--- src/rtl/fixed_point_divider_param.sv ---
// Sequential restoring divider for Qm.FRAC operands.
// One quotient bit per clock, with saturation and divide-by-zero flags.
module fixed_point_divider_param #(
   parameter int WIDTH  = 10,
   parameter int FRAC   = 5,
   parameter int SIGNED = 0
) (
   input  logic             clk,
   input  logic             rst,
   input  logic             start,
   input  logic             ld_a,
   input  logic             ld_b,
   input  logic [WIDTH-1:0] a_in,
   input  logic [WIDTH-1:0] b_in,
   output logic [WIDTH-1:0] q,
   output logic             ov,
   output logic             dz,
   output logic             busy,
   output logic             done
);

   localparam int N  = WIDTH + FRAC;
   localparam int CW = $clog2(N + 1);

   localparam logic [N-1:0] POS_MAX =
      {{(N-WIDTH+1){1'b0}}, {(WIDTH-1){1'b1}}};
   localparam logic [N-1:0] NEG_MAX = POS_MAX + 1'b1;

   localparam logic [WIDTH-1:0] Q_MAX = {1'b0, {(WIDTH-1){1'b1}}};
   localparam logic [WIDTH-1:0] Q_MIN = {1'b1, {(WIDTH-1){1'b0}}};
   localparam logic [WIDTH-1:0] Q_ONE = '1;

   typedef enum logic [1:0] {
      S_IDLE,
      S_CALC,
      S_FIX
   } state_t;

   state_t           state;
   logic [WIDTH-1:0] a_reg;
   logic [WIDTH-1:0] b_reg;
   logic [WIDTH-1:0] b_mag;
   logic [WIDTH-1:0] rem;
   logic [N-1:0]     dvd;
   logic [CW-1:0]    count;
   logic             neg;
   logic             dz_p;

   logic             a_neg;
   logic             b_neg;
   logic [WIDTH-1:0] a_mag;
   logic [WIDTH-1:0] b_mag_new;
   logic [WIDTH:0]   rem_sh;
   logic [WIDTH-1:0] rem_sub;
   logic             take;
   logic [WIDTH-1:0] q_nxt;
   logic             ov_nxt;

   // Operand magnitudes and signs from the stored registers
   always_comb begin
      a_neg     = (SIGNED != 0) && a_reg[WIDTH-1];
      b_neg     = (SIGNED != 0) && b_reg[WIDTH-1];
      a_mag     = a_neg ? -a_reg : a_reg;
      b_mag_new = b_neg ? -b_reg : b_reg;
   end

   // One restoring step: the low WIDTH bits suffice after subtraction
   always_comb begin
      rem_sh  = {rem, dvd[N-1]};
      take    = (rem_sh >= {1'b0, b_mag});
      rem_sub = rem_sh[WIDTH-1:0] - b_mag;
   end

   // Final quotient with sign restore and saturation
   always_comb begin
      q_nxt  = dvd[WIDTH-1:0];
      ov_nxt = 1'b0;
      if (dz_p) begin
         ov_nxt = 1'b1;
         if (SIGNED == 0)
            q_nxt = Q_ONE;
         else
            q_nxt = neg ? Q_MIN : Q_MAX;
      end else if (SIGNED == 0) begin
         if ((dvd >> WIDTH) != '0) begin
            ov_nxt = 1'b1;
            q_nxt  = Q_ONE;
         end
      end else if (neg) begin
         if (dvd > NEG_MAX) begin
            ov_nxt = 1'b1;
            q_nxt  = Q_MIN;
         end else begin
            q_nxt  = -dvd[WIDTH-1:0];
         end
      end else if (dvd > POS_MAX) begin
         ov_nxt = 1'b1;
         q_nxt  = Q_MAX;
      end
   end

   // Control FSM, datapath registers and registered outputs
   always_ff @(posedge clk or negedge rst) begin
      if (!rst) begin
         state <= S_IDLE;
         a_reg <= '0;
         b_reg <= '0;
         b_mag <= '0;
         rem   <= '0;
         dvd   <= '0;
         count <= '0;
         neg   <= 1'b0;
         dz_p  <= 1'b0;
         q     <= '0;
         ov    <= 1'b0;
         dz    <= 1'b0;
         busy  <= 1'b0;
         done  <= 1'b0;
      end else begin
         done <= 1'b0;
         unique case (state)
            S_IDLE: begin
               if (ld_a) a_reg <= a_in;
               if (ld_b) b_reg <= b_in;
               if (start) begin
                  busy <= 1'b1;
                  if (b_reg == '0) begin
                     dz_p  <= 1'b1;
                     neg   <= a_neg;
                     state <= S_FIX;
                  end else begin
                     dz_p  <= 1'b0;
                     neg   <= a_neg ^ b_neg;
                     dvd   <= N'(a_mag) << FRAC;
                     rem   <= '0;
                     b_mag <= b_mag_new;
                     count <= CW'(N);
                     state <= S_CALC;
                  end
               end
            end
            S_CALC: begin
               dvd   <= {dvd[N-2:0], take};
               rem   <= take ? rem_sub : rem_sh[WIDTH-1:0];
               count <= count - 1'b1;
               if (count == CW'(1)) state <= S_FIX;
            end
            S_FIX: begin
               q     <= q_nxt;
               ov    <= ov_nxt;
               dz    <= dz_p;
               done  <= 1'b1;
               busy  <= 1'b0;
               state <= S_IDLE;
            end
            default: state <= S_IDLE;
         endcase
      end
   end

endmodule

--- config.mk ---
export PLATFORM = asap7
export DESIGN_NAME = fixed_point_divider_param
export DESIGN_NICKNAME = d
export VERILOG_FILES = /design/src/rtl/fixed_point_divider_param.sv
export SDC_FILE = /design/constraint.sdc
export NUM_CORES = 1
export LEC_CHECK = 0
export BUFFER_PORTS_ARGS = -buffer_cell BUFx2_ASAP7_75t_R
export CAP_MARGIN = 25
export CORE_MARGIN = 1.2
export CORE_UTILIZATION = 40
export CORNER = TC
export DETAILED_ROUTE_END_ITERATION = 7
export GPL_TIMING_DRIVEN = 0
export MAX_ROUTING_LAYER = M5
export PLACE_DENSITY_LB_ADDON = 0.3
export SETUP_SLACK_MARGIN = 30.0
export SYNTH_ARGS = -nofsm -noshare
export SYNTH_HDL_FRONTEND = slang
export SYNTH_SLANG_ARGS = --single-unit
--- constraint.sdc ---
# times in ps, capacitances in fF
create_clock -name clk -period 1029 [get_ports clk]
set_input_delay 102.9 -clock clk [delete_from_list [all_inputs] [get_ports clk]]
set_output_delay 102.9 -clock clk [all_outputs]
set_load 0.5 [all_outputs]
==> summary.txt, run 1 <==
arrival time of the worst setup path - 440 ps
Nets - 529
register bit total from synthesis - 76
core outline area - 138 µm²
clock tree from TritonCTS - done
crit path launch type - register
Slew Limit Fails - 0
I/O pin total - 39
topmost layer with routed signal wires - M5
Remaining DRCs - 0
Placed Instance Area - 66.3 µm²
starting density of the core - 41.4%
Max Clk Rate - 2530 MHz
final-layout fill cell count - 721
number of buffers created by CTS - 9
aggregate global-route resource usage - 7.84%
Avg Synthesized Cell Area - 0.152 µm²
Routed Wire Length - 986 µm
final setup violation count - 0
top library cells by usage in the layout, fill and taps aside - DFFASRHQNx1, TIEHIx1, BUFx2, INVx1, AO21x1
share of layout cells above drive strength 1 - 26.2%
critical path endpoint category - register
slew of the pin with the lowest slew margin - 112 ps
number of max-cap violations - 0
root buffer selected by CTS - BUFx4
Clock Path Buffers - 2
via count - 3698
LEAKAGE - 45.1 nW
vias per cell - 6.23
Worst-path clk slew - 25 ps
post-layout power - 0.000454 W
number of gates resized after CTS - 0
required time reported for the critical path endpoint - 1074 ps
number of buffer cells added on primary ports - 38
worst min path class - input pin to async pin
worst-path maximum fanout - 3
post-route ant nets - 0
post-synth design cell area - 57.1 µm²
hold_buf cts - 0
Yosys warning total - 1
number of clock sinks seen by CTS - 76
first-pass GRT wire length - 1.64 mm
WL/cell - 1.66 µm
min Tclk post-route - 396 ps
sequential-to-total area share from yosys stat - 50.4%
share of Yosys cell area claimed by the top area cell type - 50.4%
clock latency on the worst-skew pair - 64 ps
number of standard cells after synthesis - 377
PD cells - 6650 nW/µm²
routed wl M4 - 79 µm
Clock Skews - 4.72 ps
Synth cell types - 34
number of diodes added for antenna fixing - 0
die width - 14.4 µm
Die H - 14.4 µm
HPWL after DPL - 749 µm
Finished Cell Area - 68.3 µm²
Max H-tree Level - 3
category of the critical setup timing path - register to register
placed instance count - 578
number of endpoints with negative hold slack in the final report - 0
Placement Rows - 43
ratio of final minimum period to clock period - 38.4%
setup repair after global routing missed its margin - no
RePlAce Congestion - 0.623
pin count of the biggest net entering global routing - 32
synthesis-to-finish area growth - 19.5%
top cells by area, synth - DFFASRHQNx1, AO21x1, NAND2x1
Max IR drop VDD - 1740 µV
floorplan die area - 206 µm²
number of setup buffers added after CTS - 0
Synth area leader - DFFASRHQNx1
Detailed Route Iter0 Violations - 94
first drt pass iteration count - 2
M3 routed WL - 483 µm
via count of the first global-routing pass - 3537
non-filler instance count after layout - 594
status - finished, final reports clean
Overflow after GRT - 0
M2 Wirelength - 388 µm
Relative slew margins - 65.1%
Final TNS setup - 0 ps
-- flip-flops by register name, summed over array words and instances (netlist names) --
signal / count
dvd: 15
a_mag: 10
b_mag: 10
b_mag_new: 10
q: 10
rem: 10
count: 4
state: 2
busy: 1
done: 1
dz: 1
dz_p: 1
ov: 1
-- routing by layer --
metal / global-route usage [%] / up-vias
M1: - / 1433
M2: 13.7 / 2052
M3: 12.0 / 182
M4: 1.40 / 31
M5: 2.33 / 0
M6: - / 0
M7: - / -
-- synthesized netlist by cell type (all sizes together) --
cell type and n:
DFFASRHQN 76, INV 51, AO21 47, NAND2 27, AND3 21, BUF 21
NOR2 21, XNOR2 17, AOI21 15, OA211 12, OA21 12, AO32 10
AND2 7, OR3 6, OAI22 5, AND4 4, MAJ 4, AO22 3
AOI22 3, OA22 3, OAI21 3, AO221 2, AO222 2, FA 1
OR2 1, OR4 1, TIEHI 1, XOR2 1
-- stage by stage --
step           setup WS, ps  util, %  hold slack [ps]
6_report                633     49.5             50.7
5_1_grt                 623     49.5             49.8
4_1_cts                 634     49.5             50.4
3_5_place_dp            632     48.1             58.4
3_3_place_gp            634     47.6             58.1
2_1_floorplan           652        -             56.1
-- path summary, 6_finish.rpt --
kind	from	endpoint	slack (ps)	cells after the start
worst min register to register	q[2]	q[2]	57	1
min in group clk	a_in[9]	a_mag[9]	55	2
worst max-delay path	b_mag[0]	rem[8]	633	11
worst min-delay path	rst	b_mag_new[8]	51	1
max in group asynchronous	rst	q[6]	871	3
worst max register to register	b_mag[0]	rem[8]	633	11
-- critical path, stage by stage, from the launching register on --
cell and delay, ps:
DFFASRHQNx1 65, INVx1 24, AND2x2 26, FAx1 22
AO21x1 31, AO221x1 34, AO222x2 43, OA211x2 40
XNOR2x1 22, AO21x1 27, XNOR2x1 24, OAI22x1 17
-- cell families after synthesis --
family / count (synthesis) / share of synthesized area [%]
compound gates: 117 / 22.2
xor+xnor: 18 / 5.31
fa+ha+maj: 5 / 1.30
buf+inv: 72 / 7.10
flops: 76 / 50.4
other cells: 1 / 0.0766
simple gates: 88 / 13.6
-- report_power, final --
group          internal, W  switching (W)
clock network    0.0000240      0.0000338
logic             0.000124       0.000103
registers         0.000137      0.0000323
total             0.000284       0.000169
-- final cells by class --
type	instances	area (µm²)	area share (%)
buffer	21	1.75	2.56
sequential	76	28.8	42.2
multi-input combinational	228	24.2	35.5
clock buffer	11	1.20	1.75
tap	86	2.51	3.67
timing repair buffer	40	3.41	5.00
inverter	51	2.30	3.37
tie	76	3.32	4.87
clock inverter	5	0.744	1.09
Note: power is estimated with default switching activity, not from simulation.
==> inputs of run 2 (changes only) <==
==> constraint.sdc (replaced) <==
# times in ps, capacitances in fF
create_clock -name clk -period 360 [get_ports clk]
set_input_delay 36 -clock clk [delete_from_list [all_inputs] [get_ports clk]]
set_output_delay 36 -clock clk [all_outputs]
set_load 0.5 [all_outputs]
==> run 2 against run 1 <==
Against the previous run:
- the flow now finishes with violations (negative setup slack)
- critical endpoint unchanged
- register-to-register slack worse by 660 ps
- first-iteration DRC count is 45% higher
- combinational power grew to 3.2 times the previous value
- clock power grew to 2.8 times the previous value
- largest power group unchanged
- via count is 7.8% higher
==> summary.txt, run 2 (synthesized netlist as in run 1, its figures left out) <==
Remaining DRCs - 0 (unchanged)
fraction of power consumed by combinational cells - 53.2% (+3.2 points)
clock latency on the worst-skew pair - 66 ps (+2 ps)
floorplan die area - 206 µm² (unchanged)
category of the critical setup timing path - register to register
Max IR drop VDD - 4230 µV (+140%)
number of buffers created by CTS - 9 (unchanged)
post-route ant nets - 0 (unchanged)
crit path setup slack, layout - -23.7 ps (-657 ps)
Max H-tree Level - 3 (unchanged)
sw frac - 37.5% (+0.19 points)
internal power consumption - 0.000851 W (+200%)
required time reported for the critical path endpoint - 404 ps (-669 ps)
status - finished with violations
Overflow after GRT - 0 (unchanged)
RePlAce Congestion - 0.627 (+0.51%)
Finished Cell Area - 72.2 µm² (+5.7%)
violated checks - negative setup slack
pin count of the biggest net entering global routing - 31 (-3.1%)
net switching power - 0.000512 W (+200%)
top library cells by usage in the layout, fill and taps aside - BUFx2, DFFASRHQNx1, TIEHIx1, AO21x1, INVx1
clock network fraction of total power - 11.7% (-1.0 points)
Placement Rows - 43 (unchanged)
worst-path maximum fanout - 3 (unchanged)
Placed Instance Area - 66.3 µm² (about the same)
core outline area - 138 µm² (unchanged)
Detailed Route Iter0 Violations - 136 (+45%)
number of flip-flops in the largest register - 15 (unchanged)
number of diodes added for antenna fixing - 0 (unchanged)
worst min path class - input pin to register
Top reg by flops - dvd
Relative slew margins - 71.8% (+6.7 points)
share of layout cells above drive strength 1 - 32.5% (+6.4 points)
starting density of the core - 41.4% (unchanged)
I/O pin total - 39 (unchanged)
root buffer selected by CTS - BUFx4
final setup violation count - 1 (+1)
commonest non-fill, non-tap cell in the layout - BUFx2
buffers plus inverters on the worst setup path - 1 (unchanged)
number of endpoints with negative hold slack in the final report - 0 (unchanged)
setup repair after global routing missed its margin - yes
die width - 14.4 µm (unchanged)
critical path endpoint category - register
number of max-cap violations - 0 (unchanged)
Clock Skews - 5.44 ps (+0.718 ps)
via count of the first global-routing pass - 3676 (+3.9%)
arrival time of the worst setup path - 428 ps (-12 ps)
LEAKAGE - 49.2 nW (+9.1%)
WL/cell - 1.62 µm (-2.7%)
core occupancy in the finished layout - 52.3% (+2.8 points)
crit path launch type - register
Max Clk Rate - 2610 MHz (+3.1%)
Sequential Power Share - 35.1% (-2.2 points)
via count - 3988 (+7.8%)
aggregate global-route resource usage - 8.17% (+0.34 points)
setup slack of the worst register-to-register path - -24 ps (-657 ps)
first drt pass iteration count - 3 (+1)
HPWL after DPL - 742 µm (-0.92%)
critical path, cell by cell - INVx2 > AND2x4 > FAx1 > AO21x1 > AO221x1 > AO222x2 > OA211x2 > XNOR2x1 > AO21x1 > XNOR2x1 > OAI22x1
vias per cell - 6.24 (+0.25%)
slowest CP cell - DFFASRHQNx1
category of cells accounting for the largest share of critical-path delay - compound AO/OA/AOI/OAI gates
first-pass GRT wire length - 1.73 mm (+5.0%)
clock tree from TritonCTS - done
Clock Path Buffers - 2 (unchanged)
number of buffer cells added on primary ports - 38 (unchanged)
Worst-path clk slew - 27 ps (+2 ps)
min Tclk post-route - 384 ps (-11.9 ps)
Routed Wire Length - 1.03 mm (+4.7%)
Critical Path Max Stage Delay - 67 ps (+3 ps)
number of clock sinks seen by CTS - 76 (unchanged)
slew of the pin with the lowest slew margin - 90.2 ps (-21.3 ps)
synthesis-to-finish area growth - 26.3%
ratio of final minimum period to clock period - 107% (+68 points)
Die H - 14.4 µm (unchanged)
Slew Limit Fails - 0 (unchanged)
Nets - 574 (+8.5%)
PD cells - 18900 nW/µm² (+180%)
## run 2: area by class of cell
cell class                 count  area, µm²
clock buffer                   9      0.919
buffer                        21       1.76
fill                         715       65.8
tie                           76       3.32
timing repair buffer          84       6.91
multi-input combinational    229       24.5
inverter                      51       2.32
clock inverter                 7       1.15
tap                           86       2.51
sequential                    76       28.8
## run 2: what timing repair did
action | 4_1_cts | 5_1_grt
hold endpoints to repair | 43 | 1
gates resized for setup | 0 | 3
setup buffers | 13 | 7
gates cloned | 1 | 0
hold buffers | 23 | 1
pin swaps | 13 | 15
endpoints found under the setup margin | 13 | 14
## run 2: worst reg2reg max path: stages (launching register included)
cell and delay [ps]:
DFFASRHQNx1 67, INVx2 17, AND2x4 22, FAx1 20
AO21x1 31, AO221x1 35, AO222x2 42, OA211x2 38
XNOR2x1 22, AO21x1 27, XNOR2x1 25, OAI22x1 17
## run 2: final timing paths
kind                                end  cells after the start  startpoint
setup reg to reg                 rem[8]                     11    b_mag[0]
hold / removal             b_mag_new[2]                      3     b_in[2]
setup / recovery                 rem[8]                     11    b_mag[0]
max in group asynchronous          busy                      5         rst
min in group asynchronous      count[3]                      3         rst
hold reg to reg                    q[4]                      1        q[4]
## run 2: power by group through the flow
stage / clock, W / combinational [W] / sequential [W]
2_1_floorplan: 0 / 0.000584 / 0.000479
3_3_place_gp: 0 / 0.000637 / 0.000490
3_5_place_dp: 0 / 0.000647 / 0.000491
4_1_cts: 0.000161 / 0.000696 / 0.000480
5_1_grt: 0.000170 / 0.000759 / 0.000485
6_report: 0.000159 / 0.000726 / 0.000478
## run 2: routing by layer
metal  GRT usage, %  share of wire (%)  wire (µm)
M2             15.0                 38        395
M4             1.19                8.7         90
M6                -                  0          0
M3             12.2                 50        515
M5             2.35                3.0         31
M7                -                  0          0
## run 2: per-stage QoR
step	worst slack [ps]	hold WS, ps	cells	power (W)	TNS, ps
CTS	-33.3	0.281	631	0.00134	-33.3
floorplan	-12.1	14.8	452	0.00106	-12.1
detailed placement	-31.7	55.5	578	0.00114	-31.7
global placement	-29.9	58.1	576	0.00113	-29.9
global route	-29.6	0.794	639	0.00141	-29.6
finish	-23.7	4.26	639	0.00136	-23.7
